$ cat src/rtl/vmicro16_intc_apb.sv
// APB interrupt controller: edge-detects sources, latches per-source data, and
// presents the lowest-index unmasked pending source to the core via irq/ack/EOI.
module vmicro16_intc_apb #(
    parameter int unsigned BUS_WIDTH  = 16,
    parameter int unsigned DATA_WIDTH = 16,
    parameter int unsigned NUM_INT    = 8,
    parameter int unsigned VEC_BITS   = 3
) (
    input  logic                           clk,
    input  logic                           reset,
    input  logic [BUS_WIDTH-1:0]           S_PADDR,
    input  logic                           S_PWRITE,
    input  logic                           S_PSELx,
    input  logic                           S_PENABLE,
    input  logic [DATA_WIDTH-1:0]          S_PWDATA,
    output logic [DATA_WIDTH-1:0]          S_PRDATA,
    output logic                           S_PREADY,
    input  logic [NUM_INT-1:0]             ints,
    input  logic [NUM_INT*DATA_WIDTH-1:0]  ints_data,
    output logic                           irq,
    output logic [VEC_BITS-1:0]            irq_vec,
    output logic [DATA_WIDTH-1:0]          irq_data,
    input  logic                           irq_ack
);

    localparam logic [1:0] A_PEND   = 2'd0;
    localparam logic [1:0] A_MASK   = 2'd1;
    localparam logic [1:0] A_STAT   = 2'd2;
    localparam logic [1:0] A_SWTRIG = 2'd3;

    typedef enum logic [1:0] {ST_IDLE, ST_REQ, ST_SERV} state_t;

    state_t                  state_q, state_d;
    logic                    irq_q, irq_d;
    logic [VEC_BITS-1:0]     irq_vec_q, irq_vec_d;
    logic [DATA_WIDTH-1:0]   irq_data_q, irq_data_d;
    logic [NUM_INT-1:0]      ints_prev_q, pend_q, pend_d, mask_q, mask_d;
    logic [DATA_WIDTH-1:0]   data_lat_q [NUM_INT];

    logic                    en_c, we_c;
    logic [1:0]              addr_c;
    logic [NUM_INT-1:0]      wbits_c, rise_c, set_c, clr_c, avail_c;
    logic [VEC_BITS-1:0]     win_vec_c;
    logic [DATA_WIDTH-1:0]   win_data_c, stat_c, rdata_c;
    logic                    unused_c;

    assign en_c     = S_PSELx & S_PENABLE;
    assign we_c     = en_c & S_PWRITE;
    assign addr_c   = S_PADDR[1:0];
    assign wbits_c  = S_PWDATA[NUM_INT-1:0];
    assign rise_c   = ints & ~ints_prev_q;
    assign avail_c  = pend_q & mask_q;
    assign unused_c = ^{S_PADDR[BUS_WIDTH-1:2], S_PWDATA[DATA_WIDTH-1:NUM_INT]};

    // Pending set/clear and mask write; a set in the same cycle beats any clear
    always_comb begin
        set_c  = rise_c;
        clr_c  = '0;
        mask_d = mask_q;
        if (we_c) begin
            case (addr_c)
                A_PEND:   clr_c  = wbits_c;
                A_MASK:   mask_d = wbits_c;
                A_SWTRIG: set_c  = rise_c | wbits_c;
                default:  ;
            endcase
        end
        if (state_q == ST_REQ && irq_ack) begin
            clr_c = clr_c | (NUM_INT'(1) << irq_vec_q);
        end
        pend_d = (pend_q & ~clr_c) | set_c;
    end

    // Lowest set index of avail wins; scan downward so the last hit is the lowest
    always_comb begin
        win_vec_c  = '0;
        win_data_c = '0;
        for (int i = int'(NUM_INT) - 1; i >= 0; i--) begin
            if (avail_c[i]) begin
                win_vec_c  = VEC_BITS'(i);
                win_data_c = data_lat_q[i];
            end
        end
    end

    always_comb begin
        state_d    = state_q;
        irq_d      = irq_q;
        irq_vec_d  = irq_vec_q;
        irq_data_d = irq_data_q;
        case (state_q)
            ST_IDLE: begin
                if (|avail_c) begin
                    state_d    = ST_REQ;
                    irq_d      = 1'b1;
                    irq_vec_d  = win_vec_c;
                    irq_data_d = win_data_c;
                end
            end
            ST_REQ: begin
                if (irq_ack) begin
                    state_d = ST_SERV;
                    irq_d   = 1'b0;
                end
            end
            ST_SERV: begin
                if (we_c && addr_c == A_STAT) begin
                    state_d = ST_IDLE;
                end
            end
            default: state_d = ST_IDLE;
        endcase
    end

    always_comb begin
        stat_c                 = '0;
        stat_c[DATA_WIDTH-1]   = (state_q == ST_SERV);
        stat_c[DATA_WIDTH-2]   = (state_q == ST_REQ);
        stat_c[VEC_BITS-1:0]   = irq_vec_q;
        rdata_c                = '0;
        if (en_c && !S_PWRITE) begin
            case (addr_c)
                A_PEND:  rdata_c = DATA_WIDTH'(pend_q);
                A_MASK:  rdata_c = DATA_WIDTH'(mask_q);
                A_STAT:  rdata_c = stat_c;
                default: rdata_c = '0;
            endcase
        end
    end

    always_ff @(posedge clk or negedge reset) begin
        if (!reset) begin
            state_q     <= ST_IDLE;
            irq_q       <= 1'b0;
            irq_vec_q   <= '0;
            irq_data_q  <= '0;
            ints_prev_q <= '0;
            pend_q      <= '0;
            mask_q      <= '0;
            for (int i = 0; i < int'(NUM_INT); i++) begin
                data_lat_q[i] <= '0;
            end
        end else begin
            state_q     <= state_d;
            irq_q       <= irq_d;
            irq_vec_q   <= irq_vec_d;
            irq_data_q  <= irq_data_d;
            ints_prev_q <= ints;
            pend_q      <= pend_d;
            mask_q      <= mask_d;
            for (int i = 0; i < int'(NUM_INT); i++) begin
                if (rise_c[i]) begin
                    data_lat_q[i] <= ints_data[i*DATA_WIDTH +: DATA_WIDTH];
                end
            end
        end
    end

    assign S_PREADY = en_c;
    assign S_PRDATA = rdata_c;
    assign irq      = irq_q;
    assign irq_vec  = irq_vec_q;
    assign irq_data = irq_data_q;

endmodule

$ cat config.mk
export PLATFORM = asap7
export DESIGN_NAME = vmicro16_intc_apb
export DESIGN_NICKNAME = d
export VERILOG_FILES = /design/src/rtl/vmicro16_intc_apb.sv
export SDC_FILE = /design/constraint.sdc
export NUM_CORES = 1
export LEC_CHECK = 0
export BUFFER_PORTS_ARGS = -buffer_cell BUFx2_ASAP7_75t_R
export CAP_MARGIN = 10
export CORE_MARGIN = 1.2
export CORE_UTILIZATION = 45
export CORNER = WC
export DETAILED_ROUTE_END_ITERATION = 8
export GPL_ROUTABILITY_DRIVEN = 0
export PLACE_DENSITY = 0.72
export SYNTH_ARGS = -nofsm -noshare
export SYNTH_HDL_FRONTEND = slang
export SYNTH_SLANG_ARGS = --single-unit
$ cat constraint.sdc
# times in ps, capacitances in fF
create_clock -name clk -period 840 [get_ports clk]
set_input_delay 168 -clock clk [delete_from_list [all_inputs] [get_ports clk]]
set_output_delay 168 -clock clk [all_outputs]
set_load 5 [all_outputs]
# Yosys cells after proc, flatten, opt, wreduce, memory -nomap -nowiden
# Cells that the tools add are included.
# W data, S select, Z words.
[word_totals]
regBits = 174
in_bits = 174
out_inout_bits = 37
[op_classes]
eq_ne = 8
shift = 1
mux = 30
bitwise_logic = 10
reduce_logical = 12
[op_table]
columns = ["cell", "n"]
rows = [
  ["$mux W16", 9],
  ["$pmux W16 S3", 1],
  ["$mux W8", 5],
  ["$and A8 B8 Y8", 3],
  ["$mux W3", 8],
  ["$or A8 B8 Y8", 3],
  ["$not A8 Y8", 2],
  ["$reduce_or A8 Y1", 1],
  ["$shl A1 B3 Y8 const A", 1],
  ["$eq A2 B2 Y1 const B", 3],
  ["$mux W2", 3],
  ["$pmux W2 S3", 1],
  ["$reduce_and A3 Y1", 2],
  ["$eq A2 B1 Y1 const B", 2],
  ["$logic_not A2 Y1", 2],
  ["$ne A2 B2 Y1 const B", 2],
  ["$reduce_and A2 Y1", 2],
  ["$logic_and A1 B1 Y1", 3],
  ["$and A1 B1 Y1", 2],
  ["$mux W1", 2],
  ["$ne A2 B1 Y1 const B", 1],
  ["$pmux W1 S2", 1],
  ["$reduce_bool A2 Y1", 1],
  ["$logic_not A1 Y1", 1],
]

# Longest topological paths before layout
# Gate-level depths: netlist (run 1).
[depth]
depth_word = 9
ltp_mapped = 7
ltp_nobuf = 5

# Least setup slack after synthesis (run 1)
# No wires, ideal clock.
[synth_path]
path_type = "input to output"
from = "input port S_PADDR[0]"
to = "output port S_PRDATA[1]"
t_arrival_ps = 384.9
t_required_ps = 672.0
path_slack_ps = 287.1
path_stages = 5
path_buffers = 2
cell_sequence = "BUFx2 BUFx2 OA211x2 AO21x1 AND2x2"
[synth_between]
elab_chain_cells = 3
[synth_lines]
columns = ["element", "line_no", "text"]
rows = [
  ["from (decl)", "11", "input logic [BUS_WIDTH-1:0] S_PADDR,"],
  ["$eq A2 B2 Y1 (tied with other cells)", "122", "case (addr_c)"],
  ["$pmux W16 S3 *", "122", ""],
  ["$mux W16 *", "121", "if (en_c && !S_PWRITE) begin"],
  ["to (decl)", "16", "output logic [DATA_WIDTH-1:0] S_PRDATA,"],
]
# Every way passes the cells marked *; elsewhere a longest branch is shown, timed or not.

# Worst setup path after layout (run 1)
[layout_path]
from = "input port S_PADDR[0]"
to = "output port S_PRDATA[2]"
# The elaborated chain is that of the path after synthesis.

==> impl_results.md, run 1 <==
- Status: finished clean
- Final ANT Viol Nets: 0
- Max frequency: 1596 MHz
- CTS root buffer: BUFx4
- Mapped Area: 124.8 um^2
- Initial Utilization: between 40% and 50%
- Max-slew violation count: 0
- # diodes: 0
- Power Dens Cells: 4353 nW/um^2
- Post-synth top cells: 174 x DFFASRHQNx1, 171 x AO21x1, 137 x NOR2x1
- Min cycle time layout: 626.6 ps
- H-tree depth: 4
- Worst r2r path cells: 5
- Pin count of the biggest net entering global routing: 92
- Worst setup EP type: output pin
- Critical-path cell list: BUFx2, INVx1, AND2x2, AO32x1, AND2x2, BUFx2
- Most common cell in the netlist: DFFASRHQNx1
- Tot Pwr: 0.6582 mW
- Vias per cell: 7.008
- Crit path kind: primary input to output pin
- Area delta synth->final: 21.13%
- FF+latch count, synth: 174
- Async S/R FF share, synth: 100.0%
- Hold Path Class: primary input to register
- Fraction of final layout cells with drive strength greater than 1: 30.69%
- Core area: 273.0 um^2
- Detail Placement HPWL: 2159 um
- Boundary Pins: 211
- WP data arrival: 459 ps
- FP Rows: ~60
- Area leader, netlist: DFFASRHQNx1
- Worst Path Max Fanout: 16
- Top FF cell, synth: DFFASRHQNx1
- Placed insts: 1227
- Crit start category: primary input
- Total Routing Usage GR: 9.510%
- Mapped Cells: 806
- Vias: 8823
- Post-route DRC: 0
- Full die area: between 300 and 400 um^2
- Tightest Pin Transition: 249.8 ps
- Fin. Hold Viols: 0
- Synth area leaders: DFFASRHQNx1 53%, AO21x1 12%, NOR2x1 9.6%
- Syn avg cell area: around 0.15 um^2
- Non-Filler Instances: 1259
- Final setup violating endpoints: 0
- Maximum vdd drop: 2.246 mV
- Post-route clock period utilization: 74.60%
- Max-cap check violation count: 0
- Placed Area: 144.9 um^2
- Total Neg Setup Slack: 0 ps
- 1st-pass router iterations: 4
- Synth Warn #: 1
- Max clock buf depth: 2
- Starting DRT DRC Count: roughly 250
- Post CTS Setup Buffer Count: 0
- Lkg Pwr: ~1300 nW
- Slowest cell on the critical path: BUFx2
- Total grt overflow: 0
- Clock-pin slew of the registers on the worst-case setup and hold paths: 28 ps
- WL final: 2866 um
- Post_cts resized: 0
- Non-Filler Cell Area, Final: 151.2 um^2
- Register area share after synthesis: 52.84%
- Fraction of post-synthesis cell area in the top cell type by area: 52.84%
- Vias in the first global route: 8255
- Worst-Skew Late Latency: roughly 130 ps
- Max-Slew Margin vs Limit: a little over a fifth
- Netlist cell types: 31
- Slowest stage delay, CP: 60 ps
- WL per Instance: 2.276 um
- Hold WS: roughly 40 ps
- Sink Count: ~170
- Clock Skews: between 10 and 15 ps
- Reg2Reg Setup Slack: 292 ps
- RSZ-0062 raised after global routing: false
- Nets@finish: roughly 1300
- TritonCTS buffer count: 17
- Die X: 19.06 um
- Global-route wire length before repair: approximately 4400 um
- Hold path depth: 1
- Required @ worst endpoint: 672 ps
- Hold_buf cts: 0
- PortBufs: 182
- CTS tree: built
- Die Y: 19.06 um
==> layer usage <==
metal / vias to the layer above / routed length [um] / GRT usage, %
M1: 3250 / - / -
M2: 4875 / 1104 / 23.40
M3: 588 / 1287 / 17.37
M4: 110 / 340 / 3.203
M5: 0 / 133 / 3.289
M6: 0 / 0 / 0
M7: - / 0 / 0
==> cell usage in the layout, fill, tap and decap left out, types with 9 or more instances in the layout <==
cell type	count
OR2x2	23
BUFx10	16
BUFx2	181
NOR2x1	137
OA22x2	16
TIEHIx1	174
AND2x2	31
AO21x1	171
NAND2x1	20
AOI21x1	9
OAI22x1	15
DFFASRHQNx1	174
AND3x1	11
OA211x2	38
INVx1	38
OA222x2	16
==> critical path, delay by kind of cell <==
family | cells | cell delay, ps
AO/OA/AOI/OAI | 1 | 48
buffers and inverters | 3 | 155
AND/OR/NAND/NOR | 2 | 84
==> path summary, 6_finish.rpt <==
kind	startpoint	end
max	S_PADDR[0]	S_PRDATA[2]
min	ints[4]	ints_prev_q[4]$_DFF_PN0_
max reg2reg	mask_q[5]$_DFFE_PN0P_	irq_data[9]$_DFFE_PN0P_
min reg2reg	data_lat_q[93]$_DFFE_PN0P_	irq_data[13]$_DFFE_PN0P_
max in group asynchronous	reset	data_lat_q[65]$_DFFE_PN0P_
min in group asynchronous	reset	irq_data[9]$_DFFE_PN0P_
==> metrics by stage <==
stage                     setup slack, ps  utilization, %
after floorplan                     287.1               -
after global placement              218.9           53.06
after detailed placement            217.1           53.06
after CTS                           216.2           55.38
after global routing                206.5           55.38
final                               213.4           55.38
==> power by group <==
part / leakage [nW] / switching (mW) / internal [mW]
Clock: 101 / 0.0852 / 0.0766
Sequential: 418 / 0.0313 / 0.211
Combinational: 758 / 0.133 / 0.120
==> registers in the layout, indices dropped and copies added, names as in the netlist <==
signal and count:
pend_q 8, state_q 2, irq_vec 3, data_lat_q 128, irq 1, ints_prev_q 8, irq_data 16, mask_q 8
==> cells by family after synthesis <==
logic type,Yosys count,synth area share [%]
AOI/OAI and AO/OA,289,24.57
and+or+nand+nor,241,17.33
DFF,174,52.84
buffers and inverters,100,5.186
other,2,0.07008
==> final cells by class <==
cell class | count | area, um^2
sequential | 174 | 65.96
fill | 1494 | 121.8
tie | 180 | 7.873
tap | 122 | 3.558
inverter | 38 | 1.662
clock inverter | 15 | 2.960
timing repair buffer | 183 | 13.52
multi-input combinational | 530 | 52.31
clock buffer | 17 | 3.368
No activity file was read; power rests on OpenSTA's default activity.
==> run 2: changes to the inputs <==
- clock period: 840 -> 660 ps (I/O delays scaled with it)
==> run 2 against run 1 <==
  * Core utilization up 0.085 points
  * Sequential cell count unchanged
  * Worst setup slack worse by 130 ps
  * Non-clock buffer count rose by 6
  * Die area did not move
  * Sequential power is 26% higher
  * Global-route usage is essentially flat
  * Highest routed layer unchanged
  * Largest power group unchanged
  * Critical endpoint is now S_PRDATA[1]
==> impl_results.md, run 2 (synthesis gave the netlist of run 1 again) <==
- Routed wl M4: roughly 340 um
- H-tree depth: 4
- Detail Placement HPWL: approximately 2200 um
- Global-route wire length before repair: 4396 um
- Worst setup EP type: output pin
- Worst Path Max Fanout: 6
- Max clock buf depth: 2
- Total Routing Usage GR: 9.532%
- Vias in the first global route: between 8000 and 9000
- Placed Area: 145.2 um^2
- Post-route DRC: 0
- Vias per cell: 7.031
- Fin. Hold Viols: 0
- Status: finished clean
- Max-cap check violation count: 0
- Max frequency: 1721 MHz
- Core area: 273.0 um^2
- Max reg flops: ~130
- Total Neg Setup Slack: 0 ps
- Worst-Skew Late Latency: 127 ps
- Placed insts: between 1000 and 1500
- Hold Path Class: primary input to register
- Max-slew violation count: 0
- Maximum vdd drop: 2.994 mV
- Boundary Pins: ~210
- CP delay by family, top: flip-flops
- Max-Slew Margin vs Limit: 24.83%
- Most common cell after layout, fill and taps aside: BUFx2
- Vias: 8894
- Critical-path cell list: INVx1, OA211x2, AO21x1, AND2x2, BUFx2
- Initial Utilization: 45.72%
- WL final: 2891 um
- Slowest cell on the critical path: DFFASRHQNx1
- Clock-pin slew of the registers on the worst-case setup and hold paths: approximately 26 ps
- Clock Skews: 10.56 ps
- Non-Filler Cell Area, Final: 151.4 um^2
- Post CTS Setup Buffer Count: 0
- CTS tree: built
- CP bufs+invs: 2
- Largest reg by FF count: data_lat_q
- Tightest Pin Transition: 240.6 ps
- Post_cts resized: 0
- Sink Count: 174
- 1st-pass router iterations: 6
- WP data arrival: 449 ps
- Min cycle time layout: 581.1 ps
- Final setup violating endpoints: 0
- WL per Instance: between 2 and 2.5 um
- Crit path kind: register to output pin
- Die Y: 19.06 um
- RSZ-0062 raised after global routing: false
- PortBufs: 182
- Crit start category: register
- Wire length on M2: 1096 um
- Full die area: 363.1 um^2
- Total grt overflow: 0
- Lkg Pwr: 1283 nW
- Slowest stage delay, CP: approximately 120 ps
- Hold_buf cts: 0
- Tot Pwr: 0.8345 mW
- # diodes: 0
- Fraction of final layout cells with drive strength greater than 1: 31.06%
- Fillcell total: approximately 1500
- CTS root buffer: BUFx4
- Pin count of the biggest net entering global routing: 88
- Required @ worst endpoint: 528 ps
- Starting DRT DRC Count: 264
- Multi-input gate area: 52.31 um^2
- TritonCTS buffer count: 17
- Area delta synth->final: 21.31%
- Non-Filler Instances: approximately 1300
- Nets@finish: 1304
- WL M3: 1321 um
- FP Rows: 61
- Die X: between 15 and 20 um
- Power Dens Cells: between 5000 and 6000 nW/um^2
- Final ANT Viol Nets: 0
- Register Area: 65.96 um^2
- Post-route clock period utilization: 88.05%
- Most frequent cells in the layout: 186 x BUFx2, 174 x DFFASRHQNx1, 174 x TIEHIx1
-- run 2: report_power, final --
part           switching [mW]  internal, mW
sequential             0.0370         0.268
combinational           0.173         0.153
clock                  0.0991         0.103
total                   0.309         0.524
-- run 2: stage by stage --
| stage | utilization (%) | setup slack [ps] | hold WS (ps) |
|---|---|---|---|
| after floorplan | - | 179.1 | 94.14 |
| after global placement | 53.19 | 111.2 | 102.6 |
| after detailed placement | 53.19 | 109.3 | 103.0 |
| after CTS | 55.41 | 75.36 | 4.090 |
| after global routing | 55.47 | 65.42 | 0.1404 |
| final | 55.47 | 78.90 | 6.980 |
-- run 2: per-layer routing --
metal  global-route usage, %  part of all wire, %  vias up
M7                         0                    0        -
M6                         0                    0        0
M5                     3.178                  4.5        0
M4                     3.128                   12      107
M3                     17.85                   46      620
M2                     23.09                   38     4905
M1                         -                    -     3262
-- run 2: worst paths after layout --
| check | from | end | slack, ps | cells past startpoint |
|---|---|---|---|---|
| worst max-delay path | pend_q[1]$_DFF_PN0_ | S_PRDATA[1] | 79 | 5 |
| worst max register to register | mask_q[6]$_DFFE_PN0P_ | irq_data[8]$_DFFE_PN0P_ | 163 | 5 |
| min in group asynchronous | reset | irq_data[8]$_DFFE_PN0P_ | 25 | 1 |
| worst min-delay path | ints[4] | ints_prev_q[4]$_DFF_PN0_ | 7 | 1 |
| worst min register to register | irq$_DFFE_PN0P_ | irq$_DFFE_PN0P_ | 102 | 2 |
| max in group asynchronous | reset | data_lat_q[17]$_DFFE_PN0P_ | 431 | 2 |
-- run 2: area by class of cell --
cell class                 count  area share [%]
sequential                   174           43.55
tie                          180           5.199
multi-input combinational    530           34.54
clock inverter                12           1.483
tap                          122           2.349
clock buffer                  20           2.522
timing repair buffer         189           9.252
inverter                      38           1.098
==> run 3: changes to the inputs <==
- PLACE_DENSITY: 0.72 -> 0.7
- RECOVER_POWER: unset -> 100
==> run 3 against run 2 <==
  * The run now ends with max-slew violations unresolved
  * Clock-buffer cell count shrank 3
  * Worst setup slack got worse by 15 ps
  * Power grew 1.1%
  * Clock power rose by 5%
  * Routed wire length is 0.28% higher
  * Global-route usage grew 0.11 points
  * Register-to-register slack worse by 13 ps
  * Final area rose by 0.14%
  * Worst hold slack improved by 2.7 ps
  * Clock skew rose by 0.26 ps
  * Critical path depth shrank 3
  * Critical endpoint is now data_lat_q[44]$_DFFE_PN0P_
==> impl_results.md, run 3 (synthesis gave the netlist of run 1 again) <==
- Non-Filler Instances: 1268
- Most frequent cells in the layout: 192 x BUFx2, 174 x DFFASRHQNx1, 174 x TIEHIx1
- Crit start category: primary input
- TritonCTS buffer count: 17
- Max-Slew Margin vs Limit: -102.7%
- H-tree depth: 4
- Pin count of the biggest net entering global routing: between 90 and 100
- Vias: 8892
- 1st-pass router iterations: 4
- Max-slew violation count: 154
- Post-route clock period utilization: about nine tenths
- Required @ worst endpoint: 803 ps
- Global-route wire length before repair: 4427 um
- WL per Instance: 2.286 um
- Critical-path cell list: BUFx2, BUFx2
- CTS tree: built
- Slowest cell on the critical path: BUFx2
- Status: finished, violations left
- Routed wl M4: 351 um
- Vias per cell: 7.013
- Core area: 273.0 um^2
- Post_cts resized: 0
- Nets@finish: 1307
- RSZ-0062 raised after global routing: false
- Boundary Pins: 211
- WL M3: 1309 um
- Violated checks: max-slew violations
- Tightest Pin Transition: 648.8 ps
- Max-cap check violation count: 0
- Die X: 19.06 um
- WL final: 2899 um
- Lkg Pwr: 1285 nW
- Clock-pin slew of the registers on the worst-case setup and hold paths: approximately 26 ps
- WP data arrival: 739 ps
- Hold Path Class: primary input to register
- Die Y: 19.06 um
- CP delay by family, top: buffers and inverters
- Max clock buf depth: 2
- CP dominant cell by count: BUFx2
- Final ANT Viol Nets: 0
- # diodes: 0
- Worst setup EP type: async pin
- Full die area: around 360 um^2
- Power Dens Cells: approximately 5600 nW/um^2
- Max reg flops: 128
- FP Rows: 61
- PortBufs: 182
- CP bufs+invs: 2
- Wire length on M2: 1102 um
- Most common cell after layout, fill and taps aside: BUFx2
- Area delta synth->final: 21.49%
- Tot Pwr: 0.8436 mW
- Crit path kind: primary input to async pin
- Total Neg Setup Slack: 0 ps
- Fraction of final layout cells with drive strength greater than 1: slightly above 30%
- Placed insts: 1230
- Largest reg by FF count: data_lat_q
- Worst Path Max Fanout: 93
- Min cycle time layout: 595.7 ps
- Max frequency: around 1700 MHz
- Fin. Hold Viols: 0
- Clock Skews: 10.81 ps
- Sink Count: between 150 and 200
- Detail Placement HPWL: ~2200 um
- Final setup violating endpoints: 0
- Worst-Skew Late Latency: 130 ps
- Total Routing Usage GR: about a tenth
- Maximum vdd drop: 4.174 mV
- Hold WS: between 9 and 10 ps
- Fillcell total: 1504
- Slowest stage delay, CP: 271 ps
- Post-route DRC: 0
- CTS root buffer: BUFx4
- Top layer in use: M5
- Initial Utilization: 45.72%
- Total grt overflow: 0
- Vias in the first global route: approximately 8100
- Starting DRT DRC Count: 272
[run 3: layout make-up]
type | count | area [um^2] | share of cell area, %
flip-flops and latches | 174 | 65.96 | 43.49
multi-input cells | 530 | 52.12 | 34.37
repair buffers | 192 | 14.00 | 9.229
tie cells | 180 | 7.873 | 5.191
well taps | 122 | 3.558 | 2.346
clock buffers | 17 | 3.368 | 2.221
clock inverters | 15 | 3.120 | 2.057
inverters | 38 | 1.662 | 1.096
[run 3: stage by stage]
step                utilization (%)  setup slack, ps  instance area [um^2]
global route                  55.55            27.76                 151.7
finish                        55.55            64.28                 151.7
CTS                           55.52            67.45                 151.6
detailed placement            53.14            109.1                 145.1
floorplan                         -            179.1                 132.6
global placement              53.14            110.7                 145.1
[run 3: report_power, final]
group | leakage [nW] | total, mW | internal [mW] | switching [mW]
combinational | 762 | 0.326 | 0.153 | 0.172
sequential | 418 | 0.306 | 0.268 | 0.0367
clock | 106 | 0.212 | 0.0993 | 0.113
total | 1290 | 0.844 | 0.521 | 0.321
[run 3: what timing repair did]
item	in CTS	in global routing
setup buffers	0	0
hold buffers	0	6
endpoints found under the setup margin	0	0
hold endpoints to repair	0	6
[run 3: final timing paths]
path	start	to	slack, ps	cells past startpoint
setup reg to reg	mask_q[6]$_DFFE_PN0P_	irq_data[8]$_DFFE_PN0P_	149	5
max in group clk	pend_q[1]$_DFF_PN0_	S_PRDATA[1]	71	5
hold / removal	ints[4]	ints_prev_q[4]$_DFF_PN0_	10	1
setup / recovery	reset	data_lat_q[44]$_DFFE_PN0P_	64	2
min in group asynchronous	reset	irq_data[8]$_DFFE_PN0P_	155	1
hold reg to reg	data_lat_q[94]$_DFFE_PN0P_	irq_data[14]$_DFFE_PN0P_	101	2
[run 3: routing by layer]
layer | vias up | global-route usage (%)
M1 | 3268 | -
M2 | 4885 | 23.99
M3 | 627 | 17.48
M4 | 112 | 3.203
M5 | 0 | 3.245
M6 | 0 | 0
M7 | - | 0
